[src/rtl/pe_pkg.sv]
// Shared types for the PE column: drain channel and collector FSM state.
// Latency: n/a (types and constants only).
// Backpressure: n/a.
package pe_pkg;

  // Width of one accumulated PE result.
  localparam int DATA_WIDTH = 16;

  // One PE row's drain channel: enable is high for one cycle with a valid result.
  typedef struct packed {
    logic [DATA_WIDTH-1:0] data;
    logic                  enable;
  } drain_data_t;

  // Output sequencer state of the drain collector.
  typedef enum logic {
    WAIT = 1'b0,
    SEND = 1'b1
  } collector_state_e;

endpackage

[src/rtl/drain_hold_reg.sv]
// Single-row holding register for one drained PE result.
// Latency: a write is visible on full/data the cycle after wr_en.
// Backpressure: a write into an occupied register that is not being cleared is
// dropped (old value kept) and flagged on ovf in the same cycle.
//
// Ports:
//   clk_i, rst_i : clock, synchronous active-high reset
//   wr_en/wr_data: incoming drain result
//   clr          : current value is being moved to the output this cycle
//   full/data    : occupancy and stored value
//   ovf          : combinational, high when this cycle's write is being lost
module drain_hold_reg
  import pe_pkg::*;
(
  input  logic                  clk_i,
  input  logic                  rst_i,
  input  logic                  wr_en,
  input  logic [DATA_WIDTH-1:0] wr_data,
  input  logic                  clr,
  output logic                  full,
  output logic [DATA_WIDTH-1:0] data,
  output logic                  ovf
);

  // A write is accepted when the slot is empty or is being emptied this cycle.
  logic wr_accept;

  always_comb begin
    wr_accept = wr_en && (!full || clr);
    ovf       = wr_en && full && !clr;
  end

  always_ff @(posedge clk_i) begin
    if (rst_i) begin
      full <= 1'b0;
      data <= '0;
    end else if (wr_accept) begin
      // Simultaneous clear and write: the old value has already been taken by
      // the output register, so the slot refills and stays full.
      full <= 1'b1;
      data <= wr_data;
    end else if (clr) begin
      full <= 1'b0;
    end
  end

endmodule

[src/rtl/drain_collector.sv]
// Collects one systolic column's drained results and emits them in strict row order.
// Latency: enable on the pending row in WAIT -> out_valid_o two cycles later; back-to-back when pre-buffered.
// Backpressure: out_valid_o/out_data_o/out_row_o hold until out_ready_i; later rows wait in their holding regs.
//
// Ports:
//   clk_i, rst_i          : clock, synchronous active-high reset
//   drain_i[ROWS]         : per-row drain channel (data, enable)
//   out_valid_o/out_ready_i/out_data_o/out_row_o : result stream
//   tile_done_o           : one-cycle pulse after row ROWS-1 is accepted
//   overflow_o            : sticky, a drain result was lost
module drain_collector
  import pe_pkg::*;
#(
  parameter int ROWS = 4,
  parameter int RW   = $clog2(ROWS)
) (
  input  logic                         clk_i,
  input  logic                         rst_i,
  input  drain_data_t [ROWS-1:0]       drain_i,
  output logic                         out_valid_o,
  input  logic                         out_ready_i,
  output logic [DATA_WIDTH-1:0]        out_data_o,
  output logic [RW-1:0]                out_row_o,
  output logic                         tile_done_o,
  output logic                         overflow_o
);

  localparam logic [RW-1:0] LAST_ROW = RW'(ROWS - 1);

  logic [ROWS-1:0]       hold_full;
  logic [ROWS-1:0]       hold_clr;
  logic [ROWS-1:0]       hold_ovf;
  logic [DATA_WIDTH-1:0] hold_data [ROWS];

  collector_state_e state;
  logic [RW-1:0]    ptr;
  logic [RW-1:0]    nxt;
  logic [RW-1:0]    load_idx;
  logic             hs;
  logic             load;

  for (genvar g = 0; g < ROWS; g++) begin : g_row
    drain_hold_reg u_hold (
      .clk_i   (clk_i),
      .rst_i   (rst_i),
      .wr_en   (drain_i[g].enable),
      .wr_data (drain_i[g].data),
      .clr     (hold_clr[g]),
      .full    (hold_full[g]),
      .data    (hold_data[g]),
      .ovf     (hold_ovf[g])
    );
  end

  // In WAIT the row being waited for is ptr itself; in SEND ptr is already
  // in the output register, so the candidate for a back-to-back load is ptr+1.
  always_comb begin
    nxt      = (ptr == LAST_ROW) ? '0 : ptr + RW'(1);
    hs       = (state == SEND) && out_ready_i;
    load_idx = (state == WAIT) ? ptr : nxt;
    load     = (state == WAIT) ? hold_full[ptr] : (hs && hold_full[nxt]);
    hold_clr = '0;
    if (load) hold_clr[load_idx] = 1'b1;
  end

  always_ff @(posedge clk_i) begin
    if (rst_i) begin
      state       <= WAIT;
      ptr         <= '0;
      out_valid_o <= 1'b0;
      out_data_o  <= '0;
      out_row_o   <= '0;
      tile_done_o <= 1'b0;
      overflow_o  <= 1'b0;
    end else begin
      tile_done_o <= hs && (ptr == LAST_ROW);
      overflow_o  <= overflow_o | (|hold_ovf);
      if (hs) ptr <= nxt;

      case (state)
        WAIT: begin
          if (load) begin
            out_data_o  <= hold_data[load_idx];
            out_row_o   <= load_idx;
            out_valid_o <= 1'b1;
            state       <= SEND;
          end
        end
        SEND: begin
          if (hs) begin
            if (load) begin
              out_data_o  <= hold_data[load_idx];
              out_row_o   <= load_idx;
            end else begin
              out_valid_o <= 1'b0;
              state       <= WAIT;
            end
          end
        end
        default: begin
          out_valid_o <= 1'b0;
          state       <= WAIT;
        end
      endcase
    end
  end

endmodule

[config.mk]
export PLATFORM = asap7
export DESIGN_NAME = drain_collector
export DESIGN_NICKNAME = d
export VERILOG_FILES = /design/src/rtl/pe_pkg.sv /design/src/rtl/drain_hold_reg.sv /design/src/rtl/drain_collector.sv
export SDC_FILE = /design/constraint.sdc
export NUM_CORES = 1
export LEC_CHECK = 0
export ABC_CLOCK_PERIOD_IN_PS = 350
export BUFFER_PORTS_ARGS = -buffer_cell BUFx4_ASAP7_75t_R
export CORE_MARGIN = 1
export CORE_UTILIZATION = 45
export CORNER = TC
export DETAILED_ROUTE_END_ITERATION = 7
export MAX_ROUTING_LAYER = M5
export PLACE_DENSITY_LB_ADDON = 0.15
export SYNTH_ARGS = -nofsm -noshare
export SYNTH_HDL_FRONTEND = slang
export SYNTH_SLANG_ARGS = --single-unit
export TNS_END_PERCENT = 50
[constraint.sdc]
# times in ps, capacitances in fF
create_clock -name clk_i -period 350 [get_ports clk_i]
set_clock_uncertainty 10 [all_clocks]
set_input_delay 70 -clock clk_i [delete_from_list [all_inputs] [get_ports clk_i]]
set_output_delay 70 -clock clk_i [all_outputs]
set_load 2 [all_outputs]
==> Word-level counts from Yosys, hierarchy flattened <==
Cells that the tools add are included.
{ "classes": {"add_sub_neg": 1, "n_lt_le_gt_ge": 5, "eq_ne": 4, "mux": 34, "n_bitwise": 3, "n_reduce_logical": 34} }
{ "op_table": {"columns": ["op", "count"], "rows": [
  ["16-bit two-way mux", 4],
  ["16-bit binary-select mux with 2-bit select", 1],
  ["16-bit case mux with 2 select lines", 1],
  ["1-bit two-way mux", 17],
  ["1-bit logical AND", 16],
  ["2-bit by 3-bit less-than comparator with 1-bit output (second input constant)", 3],
  ["1-bit logical NOT", 8],
  ["2-bit two-way mux", 4],
  ["2-bit nonzero test", 4],
  ["1-bit binary-select mux with 2-bit select", 2],
  ["1-bit logical OR", 4],
  ["4-bit two-way mux", 1],
  ["2-bit inequality test (second input constant)", 2],
  ["1-bit case mux with 2 select lines", 2],
  ["2-bit case mux with 2 select lines", 1],
  ["4-bit OR reduction", 1],
  ["3-bit >= comparator (second input constant)", 1],
  ["2-bit inverter with 3-bit output", 1],
  ["3-bit AND reduction", 1],
  ["2-bit by 1-bit adder with 2-bit output (second input constant)", 1],
  ["1-bit demux with 2-bit select", 1],
  ["2-bit equality test (second input constant)", 1],
  ["2-bit by 1-bit >= comparator with 1-bit output (second input constant)", 1],
  ["2-bit by 1-bit inequality test with 1-bit output (second input constant)", 1],
  ["other kinds (2)", 2]
]} }
{ "totals": {"register_bits": 92, "in_bits": 71, "out_inout_bits": 21} }

==> Longest topological paths before layout <==
Gate-level depths: netlist (run 1).
{ "depth": {"word_depth": 12, "ltp_mapped": 9} }

==> Cells and area by module <==
Synthesis (run 1) repeated with hierarchy kept, for this count alone.
{ "hier_totals": {"cells_unflattened": 528, "area_unflattened_um2": 64.662} }
{ "by_module_without_submodules": {"columns": ["module", "instances", "cells_each", "area_per_inst_um2"], "rows": [
  ["drain_hold_reg", 4, 76, 9.929],
  ["drain_collector", 1, 224, 24.946]
]} }

==> Worst setup path before layout (run 1) <==
OpenSTA, ideal clock, no wires.
{ "synth_timing": {"kind": "reg2reg", "from": "reg ptr[0]", "to": "reg g_row[0].u_hold.data[10]", "arrival_time_ps": 254.7, "required_time_ps": 319.9, "path_slack_ps": 65.2, "path_stages_with_launch": 8, "cell_sequence": "DFFHQNx1 -> BUFx3 -> OR2x2 -> OR3x1 -> AO21x1 -> BUFx3 -> NAND2x1 -> OA211x2"} }
{ "synth_between": {"elab_chain_len": 10, "word_cells_on_any_way": 18, "cone_classes": "1 x add/sub; 2 x order compare; 1 x eq/ne; 10 x mux; 4 x reduce/logical"} }
{ "synth_rtl": {"columns": ["item", "line_no", "text"], "rows": [
  ["start, declared", "drain_collector.sv:36", "logic [RW-1:0] ptr;"],
  ["start signal, assigned", "drain_collector.sv:78", "if (hs) ptr <= nxt;"],
  ["2-bit by 1-bit adder with 2-bit output or 2-bit equality test (tied branches)", "drain_collector.sv:58", "nxt = (ptr == LAST_ROW) ? '0 : ptr + RW'(1);"],
  ["2-bit two-way mux", "drain_collector.sv:58", null],
  ["2-bit two-way mux", "drain_collector.sv:60", "load_idx = (state == WAIT) ? ptr : nxt;"],
  ["2-bit by 3-bit less-than comparator with 1-bit output (implied by the code) or 2-bit by 1-bit >= comparator with 1-bit output (tied branches)", "drain_collector.sv:63", "if (load) hold_clr[load_idx] = 1'b1;"],
  ["1-bit logical AND (implied by the code)", "drain_collector.sv:63", null],
  ["1-bit two-way mux (implied by the code)", "drain_collector.sv:63", null],
  ["1-bit demux with 2-bit select", "drain_collector.sv:63", null],
  ["4-bit two-way mux *", "drain_collector.sv:63", null],
  ["1-bit logical OR *", "drain_hold_reg.sv:29", "wr_accept = wr_en && (!full || clr);"],
  ["1-bit logical AND *", "drain_hold_reg.sv:29", null],
  ["end signal, assigned", "drain_hold_reg.sv:41", "data <= wr_data;"],
  ["end, declared", "drain_hold_reg.sv:21", "output logic [DATA_WIDTH-1:0] data,"]
]} }
Mark *: on every way between the ends. The rest lies on a longest branch, timed or not. The select of a mux whose other input is x is not followed.
A chain may end at the register's enable or synchronous reset.

==> Final worst setup path (run 1) <==
{ "layout_timing": {"from": "reg ptr[0]", "to": "reg out_data_o[10]"} }
{ "layout_between": {"elab_chain_len": 10, "word_cells_on_any_way": 17, "cone_classes": "1 x add/sub; 1 x eq/ne; 13 x mux; 1 x bitwise; 1 x reduce/logical"} }
{ "layout_rtl": {"columns": ["item", "line_no", "text"], "rows": [
  ["2-bit by 1-bit adder with 2-bit output or 2-bit equality test (tied branches)", "drain_collector.sv:58", null],
  ["2-bit two-way mux", "drain_collector.sv:58", null],
  ["2-bit two-way mux", "drain_collector.sv:60", null],
  ["2-bit inverter with 3-bit output (implied by the code)", "drain_collector.sv:83, drain_collector.sv:92", null],
  ["16-bit binary-select mux with 2-bit select", "drain_collector.sv:83, drain_collector.sv:92", null],
  ["16-bit two-way mux (implied by the code) (2 in a row)", "drain_collector.sv:83, drain_collector.sv:92", null],
  ["16-bit two-way mux *", "drain_collector.sv:82, drain_collector.sv:91", null],
  ["16-bit two-way mux", "drain_collector.sv:90", "if (hs) begin"],
  ["16-bit case mux with 2 select lines *", "drain_collector.sv:80", "case (state)"],
  ["end signal, assigned", "drain_collector.sv:83", "out_data_o <= hold_data[load_idx];"],
  ["end signal, assigned", "drain_collector.sv:92", "out_data_o <= hold_data[load_idx];"],
  ["end, declared", "drain_collector.sv:22", "output logic [DATA_WIDTH-1:0] out_data_o,"]
]} }
Marks and branches as above.

==> qor.csv, run 1 <==
stage,metric,value,unit
global_route,M4 GRT Util,3.26,%
yosys,ranking of synthesized cells by area,"DFFHQNx1 (42%), OA211x2 (16%), NAND2x1 (9.4%)",
timing,fin crit period,335,ps
clock_tree,worst skew pair latency,65,ps
global_route,largest net degree at the start of global routing,36,
route,Final ANT Viol Nets,0,
global_route,M2 GRT Util,17.8,%
yosys,Mapped Nets,539,
route,drc violations,0,
final_layout,fin util,54.4,%
power,Power Total,740,uW
critical_path,Setup CP Type,register to register,
timing,Pins Over Slew Limit,0,
yosys,Ys Warns,1,
clock_tree,Clock Tree Root,BUFx4,
global_route,global-route wire length before repair,2.07,mm
timing,Tcrit/Tclk final,95.7,%
timing,Slew @ Worst Pin,126,ps
clock_tree,H-tree Lvls,3,
clock_tree,Sink Count,92,
route,Vias per Instance,7.07,
status,run status,"finished, final reports clean",
placement,Port Buffers,91,
final_layout,synthesis-to-finish area growth,18.2,%
placement,routability congestion estimate,0.569,
yosys,Yosys reg bits,92,
timing,Final Hold Vio Count,0,
critical_path,critical path launch point type,register,
clock_tree,clock-pin slew on the worst setup and hold paths,25,ps
final_layout,ant diodes,0,
timing,TNS Setup,0,ps
route,first drt pass iteration count,4,
global_route,vias in the first global route,4329,
yosys,"Seq/Total Area, Yosys",42.4,%
power,VDD IR max,4.12,mV
floorplan,FP Rows,43,
global_route,Total Routing Usage GR,10.9,%
final_layout,post-layout net count,615,
critical_path,Worst setup EP type,register,
route,Avg WL per Cell,2.03,um
critical_path,highest net fanout along the worst path,19,
clock_tree,PostCTS Resize Cnt,0,
floorplan,Core Footprint,137,um2
placement,placed insts,618,
placement,DP HPWL,927,um
clock_tree,clock buffer depth,2,
clock_tree,CTS buffer count,9,
floorplan,Die Ht,13.9,um
route,Post-Route WL,1.29,mm
floorplan,die width,13.9,um
global_route,GRT Residual Overflow,0,
route,drt first-iter violations,136,
global_route,most crowded layer after global routing,M2,
flow_run,total of max-cap violations,0,
floorplan,I/O pin cnt,92,
yosys,post-synthesis cell type count,29,
yosys,largest area contributor in the netlist,DFFHQNx1,
timing,Slew Limit Headroom,60.6,%
final_layout,share of post-route cells with drive strength above 1,47.8,%
worst_hold_path,Hold Crit Class,input pin to register,
timing,max frequency,2.99,GHz
critical_path,CP arrival,377,ps
floorplan,effective utilization at floorplan,46.0,%
final_layout,Finished Layout Cells,634,
critical_path,Critical Path RT,392,ps
floorplan,die area,192,um2
power,Pwr Density,9910,nW/um2
yosys,Cells after Synth,468,
final_layout,final instance area,74.7,um2
route,Vias,4484,
global_route,M3 usage,17.0,%
yosys,Mapped Avg Cell Area,0.135,um2
placement,DP Area,73.0,um2
yosys,post-synth design cell area,63.2,um2
power,Static Leakage,0.0649,uW
timing,RSZ-0062 raised after global routing,false,
clock_tree,CTS tree,done,
yosys,Synth top area share,42.4,%
timing,# setup viols final,0,
## critical path: stages, from the launching register on
cell	delay, ps
DFFHQNx1	82
INVx1	31
OA211x2	48
OA211x2	59
NOR2x2	47
OA211x2	39
## per-layer routing
layer,wire [um],part of all wire (%)
M7,0,0
M5,58,4.5
M2,494,38
M3,647,50
M6,0,0
M4,89,6.9
## synth_stat cells (all sizes together)
cell type  instances
OAI21             18
AO32               1
AOI211             1
DFFHQN            92
OA211             86
OR4                3
NOR2               2
OR3               22
INV               36
XOR2               1
AO31               2
OR5                2
OA21               9
AOI21              1
AO22               1
AND3               3
BUF               40
AO21              22
AND2              37
AO221             17
XNOR2              2
NAND2             69
OR2                1
## registers in the layout, indices dropped and copies added (netlist names)
name               cells
g_row.u_hold.data     64
out_data_o            16
g_row.u_hold.full      4
out_row_o              2
ptr                    2
out_valid_o            1
overflow_o             1
state                  1
tile_done_o            1
## power by group
part / switching [uW] / internal (uW) / total, uW
Sequential: 16.7 / 345 / 362
Combinational: 89.4 / 118 / 208
Clock: 97.8 / 73.0 / 171
Total: 204 / 536 / 740
## worst paths after layout
check | cells after the start | startpoint | end | slack, ps
min reg2reg | 1 | out_row_o[0] | out_row_o[0] | 52
min | 2 | rst_i | out_row_o[1] | 12
max | 5 | ptr[0] | out_data_o[10] | 15
max reg2reg | 5 | ptr[0] | out_data_o[10] | 15
## kinds of logic (layout without fill, tap and decap cells)
kind of cell | after synthesis | count (layout) | share of synthesized area, %
compound gates | 158 | 158 | 29.2
xor+xnor | 3 | 3 | 0.761
buf+inv | 76 | 156 | 8.00
flops | 92 | 92 | 42.4
simple gates | 139 | 139 | 19.6
## stage by stage
step                      setup slack, ps  hold slack [ps]
after floorplan                      65.2             45.8
after global placement               24.1             53.0
final                                15.1             12.1
after global routing                 5.91             5.97
after detailed placement             17.2             51.6
after CTS                            12.9             8.73
## layout make-up
cell class / count / area (um2)
clock buffer: 14 / 1.46
clock inverter: 1 / 0.0729
fill: 737 / 62.6
inverter: 36 / 1.59
multi-input combinational: 300 / 31.3
sequential: 92 / 26.8
tap: 86 / 2.51
timing repair buffer: 105 / 10.9
## timing repair
action / 4_1_cts / 5_1_grt
setup buffers: 0 / 1
setup endpoints to repair: 0 / 13
hold buffers: 0 / 0
## cells in the final DEF (no fill, tap or decap), types with 2 or more instances in the layout
cell / Yosys / layout
XNOR2x2: 2 / 2
BUFx2: 25 / 3
OAI21x1: 18 / 18
AO21x1: 21 / 21
OA21x2: 9 / 9
BUFx6f: 3 / 7
BUFx3: 11 / 7
AND2x2: 37 / 37
BUFx4: 0 / 100
OR3x1: 22 / 22
DFFHQNx1: 92 / 92
INVx1: 36 / 35
OR5x1: 2 / 2
OR4x1: 3 / 3
OA211x2: 86 / 86
AO31x2: 2 / 2
AO221x1: 17 / 17
NAND2x1: 68 / 68
AND3x1: 3 / 3
Note: power is estimated with default switching activity, not from simulation.
==> run 2: changes to the inputs <==
--- a/config.mk
+++ b/config.mk
@@ -10,6 +10,7 @@
 export CORE_MARGIN = 1
 export CORE_UTILIZATION = 45
 export CORNER = TC
+export CTS_BUF_LIST = BUFx16f_ASAP7_75t_R
 export DETAILED_ROUTE_END_ITERATION = 7
 export MAX_ROUTING_LAYER = M5
 export PLACE_DENSITY_LB_ADDON = 0.15
==> qor.csv, run 2 (same netlist as run 1, synthesis figures left out) <==
stage,metric,value,unit,change
power,Pwr Density,11400,nW/um2,+15%
placement,Port Buffers,91,,unchanged
power,Static Leakage,0.0680,uW,+4.7%
final_layout,Top reg by flops,g_row.u_hold.data,,
clock_tree,H-tree Lvls,3,,unchanged
final_layout,register area,26.8,um2,unchanged
final_layout,max reg flops,64,,unchanged
power,clock power share,34.2,%,+11 points
timing,Slew Limit Headroom,60.4,%,-0.25 points
critical_path,Worst Reg-to-Reg Cells,5,,unchanged
worst_hold_path,hold_sp,rst_i,,
clock_tree,worst skew pair latency,48,ps,-17 ps
route,Post-Route WL,1.28,mm,-0.39%
clock_tree,Sink Count,92,,unchanged
final_layout,most frequent cells in the layout,"DFFHQNx1 (92), BUFx4 (91), OA211x2 (86)",,
global_route,GRT Residual Overflow,0,,unchanged
worst_hold_path,Hold Crit Class,input pin to register,,
timing,Final Hold Vio Count,0,,unchanged
route,drc violations,0,,unchanged
timing,TNS Setup,0,ps,unchanged
power,cell internal pwr,649,uW,+21%
route,Final ANT Viol Nets,0,,unchanged
worst_hold_path,Hold Path Depth,2,,unchanged
global_route,global-route wire length before repair,2.07,mm,unchanged
power,VDD IR max,5.43,mV,+32%
clock_tree,clock-pin slew on the worst setup and hold paths,11,ps,-14 ps
flow_run,total of max-cap violations,0,,unchanged
clock_tree,Clock Tree Root,BUFx16f,,
final_layout,synthesis-to-finish area growth,20.8,%,
critical_path,Setup CP Type,register to register,,
critical_path,highest net fanout along the worst path,19,,unchanged
critical_path,Reg2Reg Setup Slack,17,ps,+2 ps
timing,fin crit period,333,ps,-1.68 ps
critical_path,worst setup path start,ptr[0],,
clock_tree,CTS tree,done,,
route,drt first-iter violations,148,,+8.8%
final_layout,share of post-route cells with drive strength above 1,47.3,%,-0.55 points
worst_hold_path,Hold EP,out_row_o[1],,
route,Vias per Instance,7.06,,-0.20%
critical_path,critical path launch point type,register,,
final_layout,Finished Layout Cells,634,,unchanged
placement,routability congestion estimate,0.569,,unchanged
timing,max frequency,3.00,GHz,+0.50%
route,Vias,4475,,-0.20%
power,Net Sw Power,225,uW,+10%
floorplan,die area,192,um2,unchanged
timing,Tcrit/Tclk final,95.2,%,-0.48 points
final_layout,post-layout net count,615,,unchanged
critical_path,Critical Path RT,374,ps,-19 ps
timing,Pins Over Slew Limit,0,,unchanged
critical_path,reg2reg end,out_data_o[11],,
timing,# setup viols final,0,,unchanged
global_route,Total Routing Usage GR,10.9,%,about the same
clock_tree,PostCTS Resize Cnt,0,,unchanged
floorplan,Core Footprint,137,um2,unchanged
critical_path,worst flop-to-flop path startpoint,ptr[0],,
critical_path,Worst setup EP type,register,,
power,Logic pwr share,23.7,%,-4.3 points
floorplan,I/O pin cnt,92,,unchanged
clock_tree,CTS buffer count,9,,unchanged
global_route,vias in the first global route,4336,,+0.16%
final_layout,"commonest non-fill, non-tap cell in the layout",DFFHQNx1,,
final_layout,# fillers,728,,-1.2%
route,first drt pass iteration count,4,,unchanged
clock_tree,clock buffer depth,2,,unchanged
global_route,largest net degree at the start of global routing,36,,unchanged
floorplan,FP Rows,43,,unchanged
status,run status,"finished, final reports clean",,
floorplan,effective utilization at floorplan,46.0,%,unchanged
power,sw frac,25.7,%,-1.8 points
floorplan,Die Ht,13.9,um,unchanged
placement,DP HPWL,927,um,unchanged
timing,Slew @ Worst Pin,127,ps,+0.789 ps
floorplan,die width,13.9,um,unchanged
critical_path,CP arrival,357,ps,-20 ps
power,Seq pwr share,42.0,%,-6.9 points
final_layout,ant diodes,0,,unchanged
final_layout,Multi-input gate area,31.3,um2,unchanged
route,Avg WL per Cell,2.02,um,-0.39%
placement,placed insts,618,,unchanged
final_layout,Top Registers,"g_row.u_hold.data x64, out_data_o x16, g_row.u_hold.full x4",,
timing,RSZ-0062 raised after global routing,false,,
## run 2: timing repair
action	4_1_cts	5_1_grt
endpoints found under the setup margin	0	15
hold buffers	0	0
setup buffers	0	1
## run 2: cell type report
| cell class | instances | share of cell area (%) |
|---|---|---|
| clock buffers | 9 | 3.78 |
| well taps | 86 | 3.28 |
| flip-flops and latches | 92 | 35.1 |
| multi-input cells | 300 | 41.0 |
| repair buffers | 105 | 14.3 |
| clock inverters | 6 | 0.420 |
| inverters | 36 | 2.08 |
## run 2: through the flow
stage / hold slack, ps / power [uW] / instance area [um2] / setup slack [ps] / util, %
floorplan: 45.8 / 533 / 63.2 / 65.2 / -
CTS: 32.2 / 880 / 76.2 / 11.5 / 55.5
finish: 34.2 / 874 / 76.4 / 16.8 / 55.6
global route: 31.9 / 900 / 76.4 / 8.80 / 55.6
detailed placement: 51.6 / 583 / 73.0 / 17.2 / 53.2
global placement: 53.0 / 581 / 73.0 / 24.1 / 53.2
## run 2: power by group through the flow
stage | Combinational [uW] | Sequential (uW) | Clock, uW
finish | 207 | 367 | 299
global route | 218 | 369 | 313
CTS | 209 | 368 | 304
detailed placement | 208 | 375 | 0
global placement | 207 | 375 | 0
floorplan | 161 | 372 | 0
## run 2: critical path: stages, from the launching register on
cell	delay, ps
DFFHQNx1	78
INVx1	31
OA211x2	48
OA211x2	59
NOR2x2	47
OA211x2	40
## run 2: worst max-delay path by stage
stage                     slack [ps]                       end
after global routing               9            out_data_o[11]
final                             17            out_data_o[11]
after global placement            24            out_data_o[11]
after CTS                         12             out_data_o[0]
after floorplan                   65  g_row[0].u_hold.data[10]
after detailed placement          17              out_row_o[1]
## run 2: per-layer routing
| metal | global-route usage [%] | vias up | wire length, um |
|---|---|---|---|
| M4 | 3.20 | 64 | 87 |
| M1 | - | 1803 | - |
| M3 | 17.2 | 210 | 650 |
| M7 | - | - | 0 |
| M6 | - | 0 | 0 |
| M5 | 2.83 | 0 | 57 |
| M2 | 17.7 | 2398 | 486 |
==> run 3: changes to the inputs <==
--- a/config.mk
+++ b/config.mk
@@ -13,7 +13,7 @@
 export CTS_BUF_LIST = BUFx16f_ASAP7_75t_R
 export DETAILED_ROUTE_END_ITERATION = 7
 export MAX_ROUTING_LAYER = M5
-export PLACE_DENSITY_LB_ADDON = 0.15
+export PLACE_DENSITY_LB_ADDON = 0.1
 export SYNTH_ARGS = -nofsm -noshare
 export SYNTH_HDL_FRONTEND = slang
 export SYNTH_SLANG_ARGS = --single-unit
==> qor.csv, run 3 (same netlist as run 1, synthesis figures left out) <==
stage,metric,value,unit,change
critical_path,critical path launch point type,register,,
placement,placed insts,619,,+0.16%
placement,dpl ws,23.7,ps,+6.41 ps
timing,TNS Setup,0,ps,unchanged
power,VDD IR max,4.93,mV,-9.2%
critical_path,worst flop-to-flop path startpoint,state,,
critical_path,reg2reg end,out_data_o[10],,
status,run status,"finished, final reports clean",,
floorplan,die area,192,um2,unchanged
critical_path,CP max stage delay,80,ps,+2 ps
final_layout,Top reg by flops,g_row.u_hold.data,,
route,Avg WL per Cell,2.03,um,+0.31%
final_layout,register area,26.8,um2,unchanged
placement,DP HPWL,937,um,+1.1%
power,Static Leakage,0.0687,uW,+1.1%
timing,final critical-path setup slack,17.7,ps,+0.918 ps
critical_path,Worst Reg-to-Reg Cells,5,,unchanged
final_layout,Multi-input gate area,31.3,um2,unchanged
route,drt first-iter violations,171,,+16%
critical_path,Crit path max-delay family,simple AND/OR/NAND/NOR gates,,
global_route,Total Routing Usage GR,11.0,%,+0.081 points
critical_path,WP buf/inv,1,,unchanged
final_layout,synthesis-to-finish area growth,21.7,%,
clock_tree,worst skew pair latency,49,ps,about the same
final_layout,"commonest non-fill, non-tap cell in the layout",DFFHQNx1,,
power,cell internal pwr,687,uW,+5.9%
power,clock power share,37.2,%,+3.0 points
final_layout,# fillers,722,,-0.82%
critical_path,CP Depth,5,,unchanged
floorplan,Die Ht,13.9,um,unchanged
clock_tree,clock-pin slew on the worst setup and hold paths,12,ps,about the same
timing,Final Hold Vio Count,0,,unchanged
final_layout,Top Registers,"g_row.u_hold.data x64, out_data_o x16, g_row.u_hold.full x4",,
final_layout,post-layout net count,615,,unchanged
timing,fin crit period,332,ps,-0.918 ps
critical_path,Reg2Reg Setup Slack,18,ps,about the same
clock_tree,CTS tree,done,,
global_route,vias in the first global route,4392,,+1.3%
route,drc violations,0,,unchanged
route,WL M4,87,um,unchanged
timing,Slew @ Worst Pin,124,ps,-2.89 ps
clock_tree,PostCTS Resize Cnt,0,,unchanged
timing,Pins Over Slew Limit,0,,unchanged
flow_run,total of max-cap violations,0,,unchanged
final_layout,ant diodes,0,,unchanged
route,Vias per Instance,7.00,,-0.80%
final_layout,max reg flops,64,,unchanged
clock_tree,Clock Tree Root,BUFx16f,,
final_layout,most frequent cells in the layout,"DFFHQNx1 (92), BUFx4 (91), OA211x2 (86)",,
power,Seq pwr share,40.0,%,-2.0 points
route,DR WL M3,654,um,+0.62%
floorplan,FP Rows,43,,unchanged
floorplan,I/O pin cnt,92,,unchanged
clock_tree,hold-fix buffers at CTS,0,,unchanged
route,Vias,4446,,-0.65%
clock_tree,Post-CTS Setup Inserts,0,,unchanged
placement,Port Buffers,91,,unchanged
global_route,GRT Residual Overflow,0,,unchanged
timing,Tcrit/Tclk final,94.9,%,-0.26 points
power,sw frac,25.0,%,-0.74 points
floorplan,effective utilization at floorplan,46.0,%,unchanged
critical_path,worst setup path start,state,,
clock_tree,Sink Count,92,,unchanged
timing,max frequency,3.01,GHz,+0.28%
critical_path,Critical Path RT,381,ps,+7 ps
global_route,largest net degree at the start of global routing,68,,+89%
route,first drt pass iteration count,4,,unchanged
power,Net Sw Power,229,uW,+1.8%
critical_path,CP endpoint,out_data_o[10],,
clock_tree,CTS buffer count,9,,unchanged
critical_path,CP Cell Sequence,BUFx3 -> OR3x1 -> NAND2x2 -> OAI21x1 -> OA211x2,,
global_route,global-route wire length before repair,2.10,mm,+1.1%
clock_tree,clock buffer depth,2,,unchanged
timing,RSZ-0062 raised after global routing,false,,
power,Logic pwr share,22.8,%,-0.9 points
route,Post-Route WL,1.29,mm,+0.47%
critical_path,Setup CP Type,register to register,,
route,Final ANT Viol Nets,0,,unchanged
placement,routability congestion estimate,0.574,,+0.97%
floorplan,die width,13.9,um,unchanged
clock_tree,H-tree Lvls,3,,unchanged
timing,# setup viols final,0,,unchanged
route,wl on M2,484,um,-0.41%
timing,Slew Limit Headroom,61.3,%,+0.90 points
worst_hold_path,Hold Crit Class,input pin to register,,
power,Pwr Density,11900,nW/um2,+4.1%
critical_path,highest net fanout along the worst path,17,,-2
final_layout,share of post-route cells with drive strength above 1,47.5,%,+0.28 points
critical_path,Worst setup EP type,register,,
floorplan,Core Footprint,137,um2,unchanged
critical_path,slowest CP cell,NAND2x2,,
critical_path,CP arrival,363,ps,+6 ps
final_layout,Finished Layout Cells,635,,+0.16%
==> run 3: cell types whose count changed in the layout (fill, tap and decap cells not counted), sizes merged <==
cell and change:
BUF +2, INV -1
==> run 3: final cells by class <==
type / instances / area share (%)
clock buffers: 11 / 4.58
clock inverters: 5 / 0.341
inverters: 36 / 2.06
multi-input cells: 300 / 40.7
flip-flops and latches: 92 / 34.9
well taps: 86 / 3.26
repair buffers: 105 / 14.2
==> run 3: power groups by stage <==
| stage | Clock, uW | Combinational [uW] | Sequential, uW |
|---|---|---|---|
| 2_1_floorplan | 0 | 161 | 372 |
| 3_3_place_gp | 0 | 208 | 374 |
| 3_5_place_dp | 0 | 210 | 374 |
| 4_1_cts | 346 | 211 | 367 |
| 5_1_grt | 355 | 220 | 368 |
| 6_report | 341 | 209 | 367 |
==> run 3: worst min-delay path by stage <==
stage                       from           end  slack, ps  cells past startpoint
global route               rst_i  out_row_o[1]         32                      2
global placement    out_row_o[0]  out_row_o[0]         51                      1
CTS                        rst_i  out_row_o[1]         31                      2
detailed placement  out_row_o[0]  out_row_o[0]         50                      1
finish                     rst_i  out_row_o[1]         32                      2
floorplan           out_row_o[0]  out_row_o[0]         46                      1
==> run 3: worst register-to-register path, stage delays in order, from the launching register on <==
cell	delay (ps)
DFFHQNx1	67
BUFx3	35
OR3x1	71
NAND2x2	85
OAI21x1	22
OA211x2	35
==> run 3: metrics by stage <==
step | power (uW) | hold WS, ps | utilization, % | area [um2]
after global routing | 943 | 31.9 | 56.1 | 77.0
final | 916 | 31.6 | 56.1 | 77.0
after CTS | 923 | 30.6 | 56.1 | 77.0
after detailed placement | 584 | 50.0 | 53.3 | 73.2
after global placement | 582 | 51.4 | 53.3 | 73.2
after floorplan | 533 | 45.8 | - | 63.2
==> run 3: per-layer routing <==
metal	track usage (%)	part of all wire [%]	vias up
M2	18.2	38	2364
M7	-	0	-
M3	17.2	51	211
M5	2.76	4.8	0
M1	-	-	1804
M6	-	0	0
M4	3.10	6.7	67
